[src/rtl/hour_set_ctrl.sv]
// hour_set_ctrl: edits the hour in display form (local or world-clock time)
// and commits it back as a Korean 0..23 BCD hour with a one-cycle load pulse.
// Ports:
//   clk, rst (sync, active-high)
//   set_mode (edit level), btn_up/btn_down/btn_ampm (1-cycle pulses)
//   h24, world_clock (display mode), usa/england/spain (region, usa first)
//   cur_h_ten/cur_h_one (current Korean hour, BCD)
//   edit_h_ten/edit_h_one, edit_am/edit_pm (edited hour as displayed)
//   k_h_ten/k_h_one (committed Korean hour), load, busy
// Optional: define HOUR_SET_TIMEOUT_EN to abandon an edit after
// TIMEOUT_CYCLES consecutive button-free EDIT cycles.
module hour_set_ctrl #(
  parameter int TIMEOUT_CYCLES = 1000
) (
  input  logic       clk,
  input  logic       rst,
  input  logic       set_mode,
  input  logic       btn_up,
  input  logic       btn_down,
  input  logic       btn_ampm,
  input  logic       h24,
  input  logic       world_clock,
  input  logic       usa,
  input  logic       england,
  input  logic       spain,
  input  logic [3:0] cur_h_ten,
  input  logic [3:0] cur_h_one,
  output logic [3:0] edit_h_ten,
  output logic [3:0] edit_h_one,
  output logic       edit_am,
  output logic       edit_pm,
  output logic [3:0] k_h_ten,
  output logic [3:0] k_h_one,
  output logic       load,
  output logic       busy
);

  typedef enum logic [1:0] {
    IDLE, CAPTURE, EDIT, COMMIT
  } state_t;

  state_t     state, state_nx;
  logic       set_q;
  logic [4:0] w, off, k;
  logic [4:0] off_sel, cur, w_cap, w_step, k_sum, disp;
  logic [7:0] cur_raw;
  logic [5:0] diff, ksum6;
  logic       rise, expire, twelve;

  function automatic logic [7:0] to_bcd(input logic [4:0] v);
    logic [3:0] t, o;
    if (v >= 5'd20) begin
      t = 4'd2;
      o = 4'(v - 5'd20);
    end else if (v >= 5'd10) begin
      t = 4'd1;
      o = 4'(v - 5'd10);
    end else begin
      t = 4'd0;
      o = v[3:0];
    end
    return {t, o};
  endfunction

  assign rise = set_mode & ~set_q;

  // Region offset from Korean time; usa wins over england over spain.
  always_comb begin
    off_sel = 5'd0;
    if (world_clock && usa)          off_sel = 5'd14;
    else if (world_clock && england) off_sel = 5'd9;
    else if (world_clock && spain)   off_sel = 5'd8;
  end

  // Out-of-range current hours are treated as midnight.
  assign cur_raw = {4'd0, cur_h_ten} * 8'd10 + {4'd0, cur_h_one};
  assign cur     = (cur_raw >= 8'd24) ? 5'd0 : cur_raw[4:0];
  assign diff    = {1'b0, cur} + 6'd24 - {1'b0, off_sel};
  assign w_cap   = (diff >= 6'd24) ? 5'(diff - 6'd24) : diff[4:0];
  assign ksum6   = {1'b0, w} + {1'b0, off};
  assign k_sum   = (ksum6 >= 6'd24) ? 5'(ksum6 - 6'd24) : ksum6[4:0];
  assign twelve  = ~h24 & ~world_clock;

  // up and down together cancel; ampm only acts when alone and in 12h form.
  always_comb begin
    w_step = w;
    if (btn_up && !btn_down)
      w_step = (w == 5'd23) ? 5'd0 : w + 5'd1;
    else if (btn_down && !btn_up)
      w_step = (w == 5'd0) ? 5'd23 : w - 5'd1;
    else if (btn_ampm && !btn_up && !btn_down && twelve)
      w_step = (w >= 5'd12) ? w - 5'd12 : w + 5'd12;
  end

`ifdef HOUR_SET_TIMEOUT_EN
  localparam int CW = $clog2(TIMEOUT_CYCLES + 1);
  logic [CW-1:0] idle_cnt;
  logic          btn_any;

  assign btn_any = btn_up | btn_down | btn_ampm;

  // Zero outside EDIT, so it is already clear on EDIT entry.
  always_ff @(posedge clk) begin
    if (rst || state != EDIT || btn_any) idle_cnt <= '0;
    else                                 idle_cnt <= idle_cnt + 1'b1;
  end

  assign expire = (state == EDIT) && !btn_any &&
                  (idle_cnt == CW'(TIMEOUT_CYCLES - 1));
`else
  // Parameter only matters when the timeout is built in.
  assign expire = 1'b0 && (TIMEOUT_CYCLES > 0);
`endif

  always_ff @(posedge clk) begin
    if (rst) state <= IDLE;
    else     state <= state_nx;
  end

  always_comb begin
    state_nx = state;
    unique case (state)
      IDLE:    if (rise) state_nx = CAPTURE;
      CAPTURE: state_nx = EDIT;
      EDIT: begin
        if (!set_mode)   state_nx = COMMIT;
        else if (expire) state_nx = IDLE;
      end
      COMMIT:  state_nx = IDLE;
      default: state_nx = IDLE;
    endcase
  end

  always_ff @(posedge clk) begin
    if (rst) begin
      set_q <= 1'b0;
      w     <= 5'd0;
      off   <= 5'd0;
      k     <= 5'd0;
    end else begin
      set_q <= set_mode;
      if (state == CAPTURE) begin
        off <= off_sel;
        w   <= w_cap;
      end
      if (state == EDIT)   w <= w_step;
      if (state == COMMIT) k <= k_sum;
    end
  end

  always_comb begin
    disp = w;
    if (twelve) begin
      if (w == 5'd0)      disp = 5'd12;
      else if (w > 5'd12) disp = w - 5'd12;
    end
  end

  always_comb begin
    busy = (state != IDLE);
    load = (state == COMMIT);
    {k_h_ten, k_h_one} = (state == COMMIT) ? to_bcd(k_sum) : to_bcd(k);
    {edit_h_ten, edit_h_one} = 8'd0;
    edit_am = 1'b0;
    edit_pm = 1'b0;
    if (state != IDLE) begin
      {edit_h_ten, edit_h_one} = to_bcd(disp);
      edit_am = twelve & (w < 5'd12);
      edit_pm = twelve & (w >= 5'd12);
    end
  end

endmodule

[config.mk]
export PLATFORM = ihp-sg13g2
export DESIGN_NAME = hour_set_ctrl
export DESIGN_NICKNAME = d
export VERILOG_FILES = /design/src/rtl/hour_set_ctrl.sv
export SDC_FILE = /design/constraint.sdc
export NUM_CORES = 1
export LEC_CHECK = 0
export ABC_CLOCK_PERIOD_IN_PS = 3800
export BUFFER_PORTS_ARGS = -buffer_cell sg13g2_buf_2
export CORE_MARGIN = 20
export CORE_UTILIZATION = 65
export CTS_BUF_LIST = sg13g2_buf_8
export DETAILED_ROUTE_END_ITERATION = 6
export GPL_ROUTABILITY_DRIVEN = 0
export PLACE_DENSITY_LB_ADDON = 0.15
export SYNTH_ARGS = -nofsm -noshare
export SYNTH_HDL_FRONTEND = slang
export SYNTH_SLANG_ARGS = --single-unit
export TNS_END_PERCENT = 50
[constraint.sdc]
create_clock -name clk -period 3.8 [get_ports clk]
set_clock_uncertainty 0.2 [all_clocks]
set_input_delay 0.38 -clock clk [delete_from_list [all_inputs] [get_ports clk]]
set_output_delay 0.38 -clock clk [all_outputs]
set_load 0.01 [all_outputs]
Word-level counts from Yosys, hierarchy flattened

Index checks and enable logic that the tools add are counted.
W data, S select, Z words.

Bits in registers: 18
Input bits: 19
Word-level logic and storage cells: 101

$add $sub $neg: 16
$mul: 1
Magnitude comparators: 12
Equal/unequal tests: 7
Muxes and demuxes: 37
Bitwise logic cells: 7
Reductions and logical operators: 16

Operators by type and width:

| operator              | number |
|---|---|
| $mux W5               | 14 |
| $mux W4               | 10 |
| $ge A5 B4 Y1 const B  | 4 |
| $ge A5 B5 Y1 const B  | 3 |
| $ge A6 B5 Y1 const B  | 2 |
| $mux W2               | 6 |
| $sub A4 B3 Y4 const B | 3 |
| $sub A4 B4 Y4 const B | 3 |
| $sub A5 B5 Y5 const B | 2 |
| $add A8 B4 Y8         | 1 |
| $ge A8 B5 Y1 const B  | 1 |
| $logic_and A1 B1 Y1   | 8 |
| $mux W8               | 1 |
| $pmux W2 S4           | 1 |
| $mul A4 B3 Y7 const B | 1 |
| $add A5 B5 Y6         | 1 |
| $add A5 B5 Y6 const B | 1 |
| $sub A6 B4 Y6         | 1 |
| $add A5 B1 Y5 const B | 1 |
| $add A5 B4 Y5 const B | 1 |
| $eq A5 B5 Y1 const B  | 1 |
| $gt A5 B4 Y1 const B  | 1 |
| $logic_not A5 Y1      | 1 |
| $lt A5 B4 Y1 const B  | 1 |
| other kinds (13)      | 27 |

Depth between registers and ports, before layout

Gate-level depths: netlist (run 1).

Depth in word-level cells: 10
Mapped depth: 12
Depth with buffers taken out: 8

Least setup slack after synthesis (run 1)

Ideal clock, no wire load.

Path kind: reg-to-output
From: register off[0]
To: output port k_h_one[2]
Arrival time: 1.455 ns
Path slack: 1.765 ns
Stages on the path, launching flop included: 13
Path through: dfrbpq_1 -> buf_4 -> nand4_1 -> buf_2 -> and3_1 -> buf_1 -> xnor2_1 -> a221oi_1 -> buf_8 -> mux2_1 -> nor2_1 -> nor3_2 -> a21oi_1

Longest elaborated chain between the ends: 7
Elaborated cells on any way between the ends: 11

Ends and longest elaborated chain:

| what                                          | RTL line | text |
|---|---|---|
| from (decl)                                   | 44       | `logic [4:0] w, off, k;` |
| from (signal assigned)                        | 143      | `off <= off_sel;` |
| $add A5 B5 Y6 (*)                             | 80       | `assign ksum6 = {1'b0, w} + {1'b0, off};` |
| $sub A5 B5 Y5 or $ge A6 B5 Y1 (tied branches) | 81       | `assign k_sum = (ksum6 >= 6'd24) ? 5'(ksum6 - 6'd24) : ksum6[4:0];` |
| $mux W5 (*)                                   | 81       |  |
| $sub A4 B4 Y4 or $ge A5 B4 Y1 (tied branches) | 57, 55   |  |
| $mux W4                                       | 55       | `end else if (v >= 5'd10) begin` |
| $mux W4 (*)                                   | 52       | `if (v >= 5'd20) begin` |
| $mux W8 (*)                                   | 162      | `{k_h_ten, k_h_one} = (state == COMMIT) ? to_bcd(k_sum) : to_bcd(k);` |
| to (decl)                                     | 33       | `output logic [3:0] k_h_one,` |

Mark *: on every way between the ends. The rest lies on a longest branch, timed or not.

Final worst setup path (run 1)

From: register off[0]
To: output port k_h_one[1]

Same word-level chain as after synthesis.

==> impl_metrics.yaml, run 1 <==
pwr:
  swShare: 0.283
  irDropWorstVdd_mv: 1.95
  power.density_mw_per_mm2: 114
  p_int_w: 0.000410
  p_clk_frac: 0.246
  switching_power_w: 0.000162
  p_seq_frac: 0.427
  p_comb_frac: 0.327
  leakage_nw: 125
detailed_routing:
  routed_wl_mm: 9.60
  metal2_length_mm: 5.11
  wl_metal4_um: 442
  wl_metal3_mm: 4.05
  drtIter0Drc: 137
  wl_per_cell_um: 20.8
  drc_errors: 0
  vias: 2945
  ant_nets: 0
  firstDrtPassIters: 4
  vias_per_cell: 6.37
synth:
  ys_ff_latch: 16
  synth.distinct_cells: 33
  seq_area_frac_synth: 0.170
  netlist_instances: 417
  synth_warnings: 1
  syn_area_per_cell_sq_um: 11.0
  netlist_area_sq_mm: 0.00461
timing:
  fin_crit_ps: 2730
  setup_tns_ps: 0
  worst_pin_slew_ps: 593
  whs_ps: 108
  finalWorstSetupSlack_ps: 1070
  relSlewSlack: 0.764
  hold_viol_final: 0
  drv_fanout: 0
  setup-violations-final: 0
  timing.final.crit_share: 0.719
  rsz0062_at_grt: "no"
  max_freq_ghz: 0.366
  drv_slew: 0
final_layout:
  nFillCells: 347
  antennaDiodeCount: 0
  layout_commonest_cell: "nor2_1"
  nNetsFinal: 483
  fin_util: 0.752
  syn2layout_area_growth_pct: 8.78
  layout_common_cells: "nor2_1, o21ai_1, buf_1"
  drive_gt1_frac: 0.0931
placement:
  hpwl_mm: 7.78
  pre_cts_slack_ps: 1290
  portBuffers: 34
hold_path:
  hp-class: "reg2reg"
  hold_start: "set_q"
clocking:
  cts_buffers: 5
  clk_latency_ps: 140
  cts_resized: 0
  hold_buffers: 0
  h-tree-depth: 2
  clk_pin_slew_worst_paths_ps: 20
  clockBufferDepth: 2
  cts_tree: "built"
  root_buffer: "buf_8"
  cts_sinks: 16
  postCtsSetupRepairBufs: 0
status:
  status: "finished, final reports clean"
worst_setup_path:
  cp-start-kind: "flip-flop"
  crit_fanout: 8
  critical_path_class: "reg2out"
  end_kind: "output pin"
  worstSetupStartpoint: "off[0]"
  crit-reg2reg-launch: "off[0]"
  cp.required_ps: 3220
  crit_arrival_ps: 2150
grt:
  overflow: 0
  grt_antenna_before_repair: 0
  track_usage: 0.0845
  grt_max_degree: 9
  grt_pass1_vias: 2763
  grt_pass1_wl_mm: 15.8
die:
  io_pins: 39
  dieArea_sq_mm: 0.0154
  core_area_sq_mm: 0.00667
  start_util: 0.691
  floorplan.rows: 21
  die_y_um: 124
  fp.dieW_um: 124
  tapCellCount: 0
run:
  cap_viol_max_count: 0
==> layout make-up <==
cell class / instances / area, sq um / area share
Tie cell: 20 / 145 / 0.0290
Sequential cell: 16 / 784 / 0.156
Multi-Input combinational cell: 333 / 3290 / 0.657
Inverter: 16 / 87.1 / 0.0174
Timing Repair Buffer: 72 / 584 / 0.117
Clock buffer: 5 / 118 / 0.0235
==> power by group through the flow <==
stage	sequential (W)	clock, W	combinational, W
6_report	0.000244	0.000141	0.000187
5_1_grt	0.000245	0.000150	0.000206
4_1_cts	0.000244	0.000144	0.000184
3_5_place_dp	0.000246	0	0.000183
3_3_place_gp	0.000245	0	0.000178
2_1_floorplan	0.000243	0	0.000149
==> metrics by stage <==
stage	instance area, sq um	power, W	cells
floorplan	4740	0.000392	435
CTS	5010	0.000571	462
finish	5010	0.000572	462
global placement	4890	0.000423	457
detailed placement	4890	0.000429	457
global route	5010	0.000601	462
==> routing by layer <==
metal,vias to the layer above,share of wire,GRT usage
Metal1,1516,-,-
Metal4,0,0.046,0
Metal5,-,0,0
Metal2,1323,0.53,0.229
Metal3,106,0.42,0.123
==> worst paths after layout <==
check	depth (start not counted)	slack (ps)	endpoint
worst max-delay path	9	1070	k_h_one[1]
worst min-delay path	3	110	state[0]
worst max register to register	8	1750	k[4]
worst min register to register	3	110	state[0]
==> sequential cells by signal (all words and copies together) (netlist names) <==
name,flops
k,5
off,3
set_q,1
state,2
w,5
==> synth_stat cells, drive strengths merged <==
cell type | count | share of area
nor2 | 54 | 0.085
buf | 50 | 0.093
o21ai | 46 | 0.091
nand2 | 35 | 0.055
a21oi | 32 | 0.064
dfrbpq | 16 | 0.17
inv | 16 | 0.019
nor3 | 16 | 0.033
xnor2 | 16 | 0.050
a22oi | 15 | 0.035
nand2b | 14 | 0.028
nand3 | 14 | 0.028
a221oi | 11 | 0.035
mux2 | 11 | 0.043
nor2b | 11 | 0.022
nand3b | 10 | 0.028
or2 | 10 | 0.020
and2 | 9 | 0.018
nor4 | 9 | 0.026
nand4 | 5 | 0.012
a21o | 4 | 0.011
and3 | 4 | 0.011
xor2 | 3 | 0.0095
and4 | 2 | 0.0063
or3 | 2 | 0.0055
tiehi | 1 | 0.0016
tielo | 1 | 0.0016
==> cell families after synthesis <==
family / Yosys count / share of synthesized area
and+or+nand+nor: 195 / 0.376
DFF: 16 / 0.170
xor gates and xnor gates: 19 / 0.0599
other: 2 / 0.00315
AOI/OAI and AO/OA: 108 / 0.236
buffers and inverters: 66 / 0.112
muxes: 11 / 0.0433
==> critical path: stages (launching register included) <==
cell and delay, ps:
dfrbpq_1 240, nand4_1 340, nand3_1 220, nand2_1 110, a221oi_1 510, and4_1 280
nor4_2 50, o21ai_1 90, and2_1 100, buf_2 80
Power figures use the tool's default switching activity.
==> run 2, diff against run 1 <==
- ABC_CLOCK_PERIOD_IN_PS: 3800 -> 2800
- CORE_UTILIZATION: 65 -> 62
- clock period: 3.8 -> 2.8 ns (I/O delays scaled with it)
==> run 2 against run 1 <==
  * Die area is 3.3% higher
  * Worst hold slack hardly changed
  * Global-route usage hardly changed
  * Sequential share of layout area is 0.073 points lower
  * Routed wire length is 0.96% higher
  * Critical endpoint unchanged
  * Sequential power is 37% higher
  * Sequential cell count stayed put
  * Highest routed layer is now Metal5
  * Register-to-register slack worse by 890 ps
  * Core utilization is 4.7 points lower
  * Non-clock buffer count is 3 higher
  * Combinational power is 35% higher
==> impl_metrics.yaml, run 2 (synthesized netlist as in run 1, its figures left out) <==
status:
  status: "finished, final reports clean"
detailed_routing:
  firstDrtPassIters: 4
  vias_per_cell: 6.30
  drc_errors: 0
  wl_per_cell_um: 20.8
  routed_wl_mm: 9.69
  drtIter0Drc: 204
  vias: 2931
  ant_nets: 0
final_layout:
  nNetsFinal: 486
  layout_commonest_cell: "nor2_1"
  drive_gt1_frac: 0.0946
  syn2layout_area_growth_pct: 9.29
  layout_common_cells: "nor2_1, o21ai_1, buf_1"
  fin_util: 0.705
  antennaDiodeCount: 0
  top_regs: "k (5), w (5), off (3)"
grt:
  track_usage: 0.0850
  gr-usage-metal3: 0.132
  overflow: 0
  use_metal2: 0.216
  grt_pass1_vias: 2897
  grt_max_degree: 9
  grtUsagemetal4: 0.00331
  busiest_layer: "Metal2"
  grt_antenna_before_repair: 0
  grt_pass1_wl_mm: 16.2
pwr:
  power.density_mw_per_mm2: 155
  p_int_w: 0.000558
  p_clk_frac: 0.250
  switching_power_w: 0.000222
  power.total_w: 0.000781
  p_seq_frac: 0.427
  p_comb_frac: 0.323
  irDropWorstVdd_mv: 2.30
  swShare: 0.285
  leakage_nw: 151
die:
  floorplan.rows: 22
  die_y_um: 126
  start_util: 0.645
  dieArea_sq_mm: 0.0159
  fp.dieW_um: 126
  tapCellCount: 0
  core_area_sq_mm: 0.00715
  io_pins: 39
clocking:
  cts_buffers: 5
  clk_pin_slew_worst_paths_ps: 20
  h-tree-depth: 2
  hold_buffers: 0
  postCtsSetupRepairBufs: 0
  root_buffer: "buf_8"
  cts_resized: 0
  clk_latency_ps: 140
  cts_tree: "built"
  cts_sinks: 16
  clockBufferDepth: 2
worst_setup_path:
  rrSetupSlack_ps: 860
  critical_path_class: "reg2out"
  end_kind: "output pin"
  cp.required_ps: 2320
  crit_arrival_ps: 2120
  cp-start-kind: "flip-flop"
  r2r_cells: 9
  crit_fanout: 8
timing:
  max_freq_ghz: 0.385
  setup_tns_ps: 0
  timing.final.crit_share: 0.928
  drv_slew: 0
  drv_fanout: 0
  relSlewSlack: 0.798
  fin_crit_ps: 2600
  finalWorstSetupSlack_ps: 201
  worst_pin_slew_ps: 506
  rsz0062_at_grt: "no"
  setup-violations-final: 0
  hold_viol_final: 0
hold_path:
  hp-class: "reg2reg"
  holdPathStages: 3
placement:
  hpwl_mm: 7.81
  pre_cts_slack_ps: 209
  portBuffers: 34
run:
  cap_viol_max_count: 0
## run 2: changes by cell type in the layout (fill, tap and decap cells not counted), sizes merged
cell | before | now
buf | 77 | 80
## run 2: through the flow
stage	cells	instance area, sq um	hold slack (ps)
finish	465	5030	108
global route	465	5030	119
CTS	462	5010	107
detailed placement	457	4890	101
global placement	457	4890	96.5
floorplan	435	4740	72.6
## run 2: area by class of cell
type	instances	area (sq um)
multi-input cells	333	3290
tie cells	20	145
flip-flops and latches	16	784
fillers	388	2110
repair buffers	75	608
inverters	16	87.1
clock buffers	5	118
## run 2: layer usage
metal   up-vias  wire length (um)  share of wire
Metal1     1525                 -              -
Metal2     1284              4860           0.50
Metal3      113              4250           0.44
Metal4        9               531          0.055
Metal5        -                55         0.0057
## run 2: worst max-delay path: stages, from the launching register on
cell,delay (ps)
dfrbpq_1,240
nand4_1,350
nand3_1,200
nand2_1,110
a221oi_1,450
and4_1,270
nor4_2,50
o21ai_1,120
and2_1,110
buf_2,80
## run 2: final timing paths
path | end | start
worst min-delay path | state[0] | set_q
worst max-delay path | k_h_one[1] | off[0]
worst max register to register | k[4] | off[0]
worst min register to register | state[0] | set_q
## run 2: power groups by stage
| stage | clock [W] | combinational [W] | sequential (W) |
|---|---|---|---|
| final | 0.000195 | 0.000252 | 0.000334 |
| after global routing | 0.000206 | 0.000278 | 0.000335 |
| after CTS | 0.000196 | 0.000246 | 0.000333 |
| after detailed placement | 0 | 0.000244 | 0.000336 |
| after global placement | 0 | 0.000238 | 0.000335 |
| after floorplan | 0 | 0.000202 | 0.000330 |
==> run 3, diff against run 2 <==
- CTS_CLUSTER_DIAMETER: unset -> 30
- RECOVER_POWER: unset -> 25
==> run 3 against run 2 <==
  * Maximum frequency barely moved
  * Sequential cell count is the same
  * Final area about the same
  * Clock-buffer cell count unchanged
  * Critical path depth unchanged
  * Clock power hardly changed
  * Setup slack worse by 1.7 ps
  * Largest power group unchanged
  * Critical endpoint unchanged
==> impl_metrics.yaml, run 3 (synthesized netlist as in run 1, its figures left out) <==
status:
  status: "finished, final reports clean"
timing:
  rsz0062_at_grt: "no"
  worst_pin_slew_ps: 506
  setup-violations-final: 0
  setup_tns_ps: 0
  fin_crit_ps: 2600
  drv_fanout: 0
  whs_ps: 107
  hold_viol_final: 0
  max_freq_ghz: 0.385
  relSlewSlack: 0.798
  drv_slew: 0
  finalWorstSetupSlack_ps: 199
  timing.final.crit_share: 0.929
grt:
  grt_pass1_wl_mm: 16.2
  grt_max_degree: 9
  overflow: 0
  grt_pass1_vias: 2897
  grt_antenna_before_repair: 0
  track_usage: 0.0850
final_layout:
  layout_commonest_cell: "nor2_1"
  nNetsFinal: 486
  nFillCells: 387
  syn2layout_area_growth_pct: 9.26
  top_regs: "k (5), w (5), off (3)"
  fin_cells: 465
  antennaDiodeCount: 0
  layout_common_cells: "nor2_1, o21ai_1, buf_1"
  stdcell_area_sq_mm: 0.00503
  drive_gt1_frac: 0.0925
die:
  floorplan.rows: 22
  tapCellCount: 0
  io_pins: 39
  start_util: 0.645
  die_y_um: 126
  core_area_sq_mm: 0.00715
  dieArea_sq_mm: 0.0159
  fp.dieW_um: 126
worst_setup_path:
  crit_arrival_ps: 2120
  critical_path_class: "reg2out"
  cp-start-kind: "flip-flop"
  end_kind: "output pin"
  crit_fanout: 8
  cp.required_ps: 2320
clocking:
  clk_latency_ps: 140
  hold_buffers: 0
  cts_sinks: 16
  cts_tree: "built"
  postCtsSetupRepairBufs: 0
  root_buffer: "buf_8"
  cts_buffers: 5
  h-tree-depth: 2
  clk_pin_slew_worst_paths_ps: 20
  clockBufferDepth: 2
  cts_resized: 0
placement:
  placed_area_sq_mm: 0.00489
  dp_cells: 457
  portBuffers: 34
  pre_cts_slack_ps: 209
  hpwl_mm: 7.81
hold_path:
  hp-class: "reg2reg"
detailed_routing:
  vias: 2927
  drtIter0Drc: 198
  drc_errors: 0
  wl_per_cell_um: 20.8
  vias_per_cell: 6.29
  ant_nets: 0
  routed_wl_mm: 9.69
  firstDrtPassIters: 4
run:
  cap_viol_max_count: 0
pwr:
  leakage_nw: 151
  power.density_mw_per_mm2: 155
  irDropWorstVdd_mv: 2.32
## run 3: changes by cell type in the layout (fill, tap and decap cells not counted)
cell,change
buf_1,+1
buf_2,-1
## run 3: power by group
group          internal, W  switching [W]
clock             0.000131      0.0000641
combinational     0.000102       0.000150
sequential        0.000325     0.00000897
## run 3: path summary, 6_finish.rpt
path | startpoint | endpoint | slack (ps) | depth (start not counted)
setup / recovery | off[0] | k_h_one[1] | 200 | 9
setup reg to reg | off[0] | k[4] | 860 | 9
hold reg to reg | set_q | state[0] | 110 | 3
hold / removal | set_q | state[0] | 110 | 3
## run 3: worst max-delay path, cell delays in order, from the launching register on
cell and delay (ps):
dfrbpq_1 240, nand4_1 350, nand3_1 200, nand2_1 110, a221oi_1 450, and4_1 270, nor4_2 50, o21ai_1 120
and2_1 110, buf_2 80
## run 3: area by class of cell
| class | instances | area, sq um | area share |
|---|---|---|---|
| clock buffer | 5 | 118 | 0.0234 |
| timing repair buffer | 75 | 606 | 0.120 |
| inverter | 16 | 87.1 | 0.0173 |
| multi-input combinational | 333 | 3290 | 0.654 |
| tie | 20 | 145 | 0.0288 |
| sequential | 16 | 784 | 0.156 |
## run 3: metrics by stage
| stage | util | power (W) |
|---|---|---|
| 2_1_floorplan | - | 0.000532 |
| 3_3_place_gp | 0.685 | 0.000573 |
| 3_5_place_dp | 0.685 | 0.000580 |
| 4_1_cts | 0.701 | 0.000775 |
| 5_1_grt | 0.704 | 0.000819 |
| 6_report | 0.704 | 0.000781 |
## run 3: metal layers
| layer | track usage | routed length [um] |
|---|---|---|
| Metal5 | 0 | 48 |
| Metal4 | 0.00331 | 509 |
| Metal3 | 0.132 | 4270 |
| Metal2 | 0.216 | 4860 |
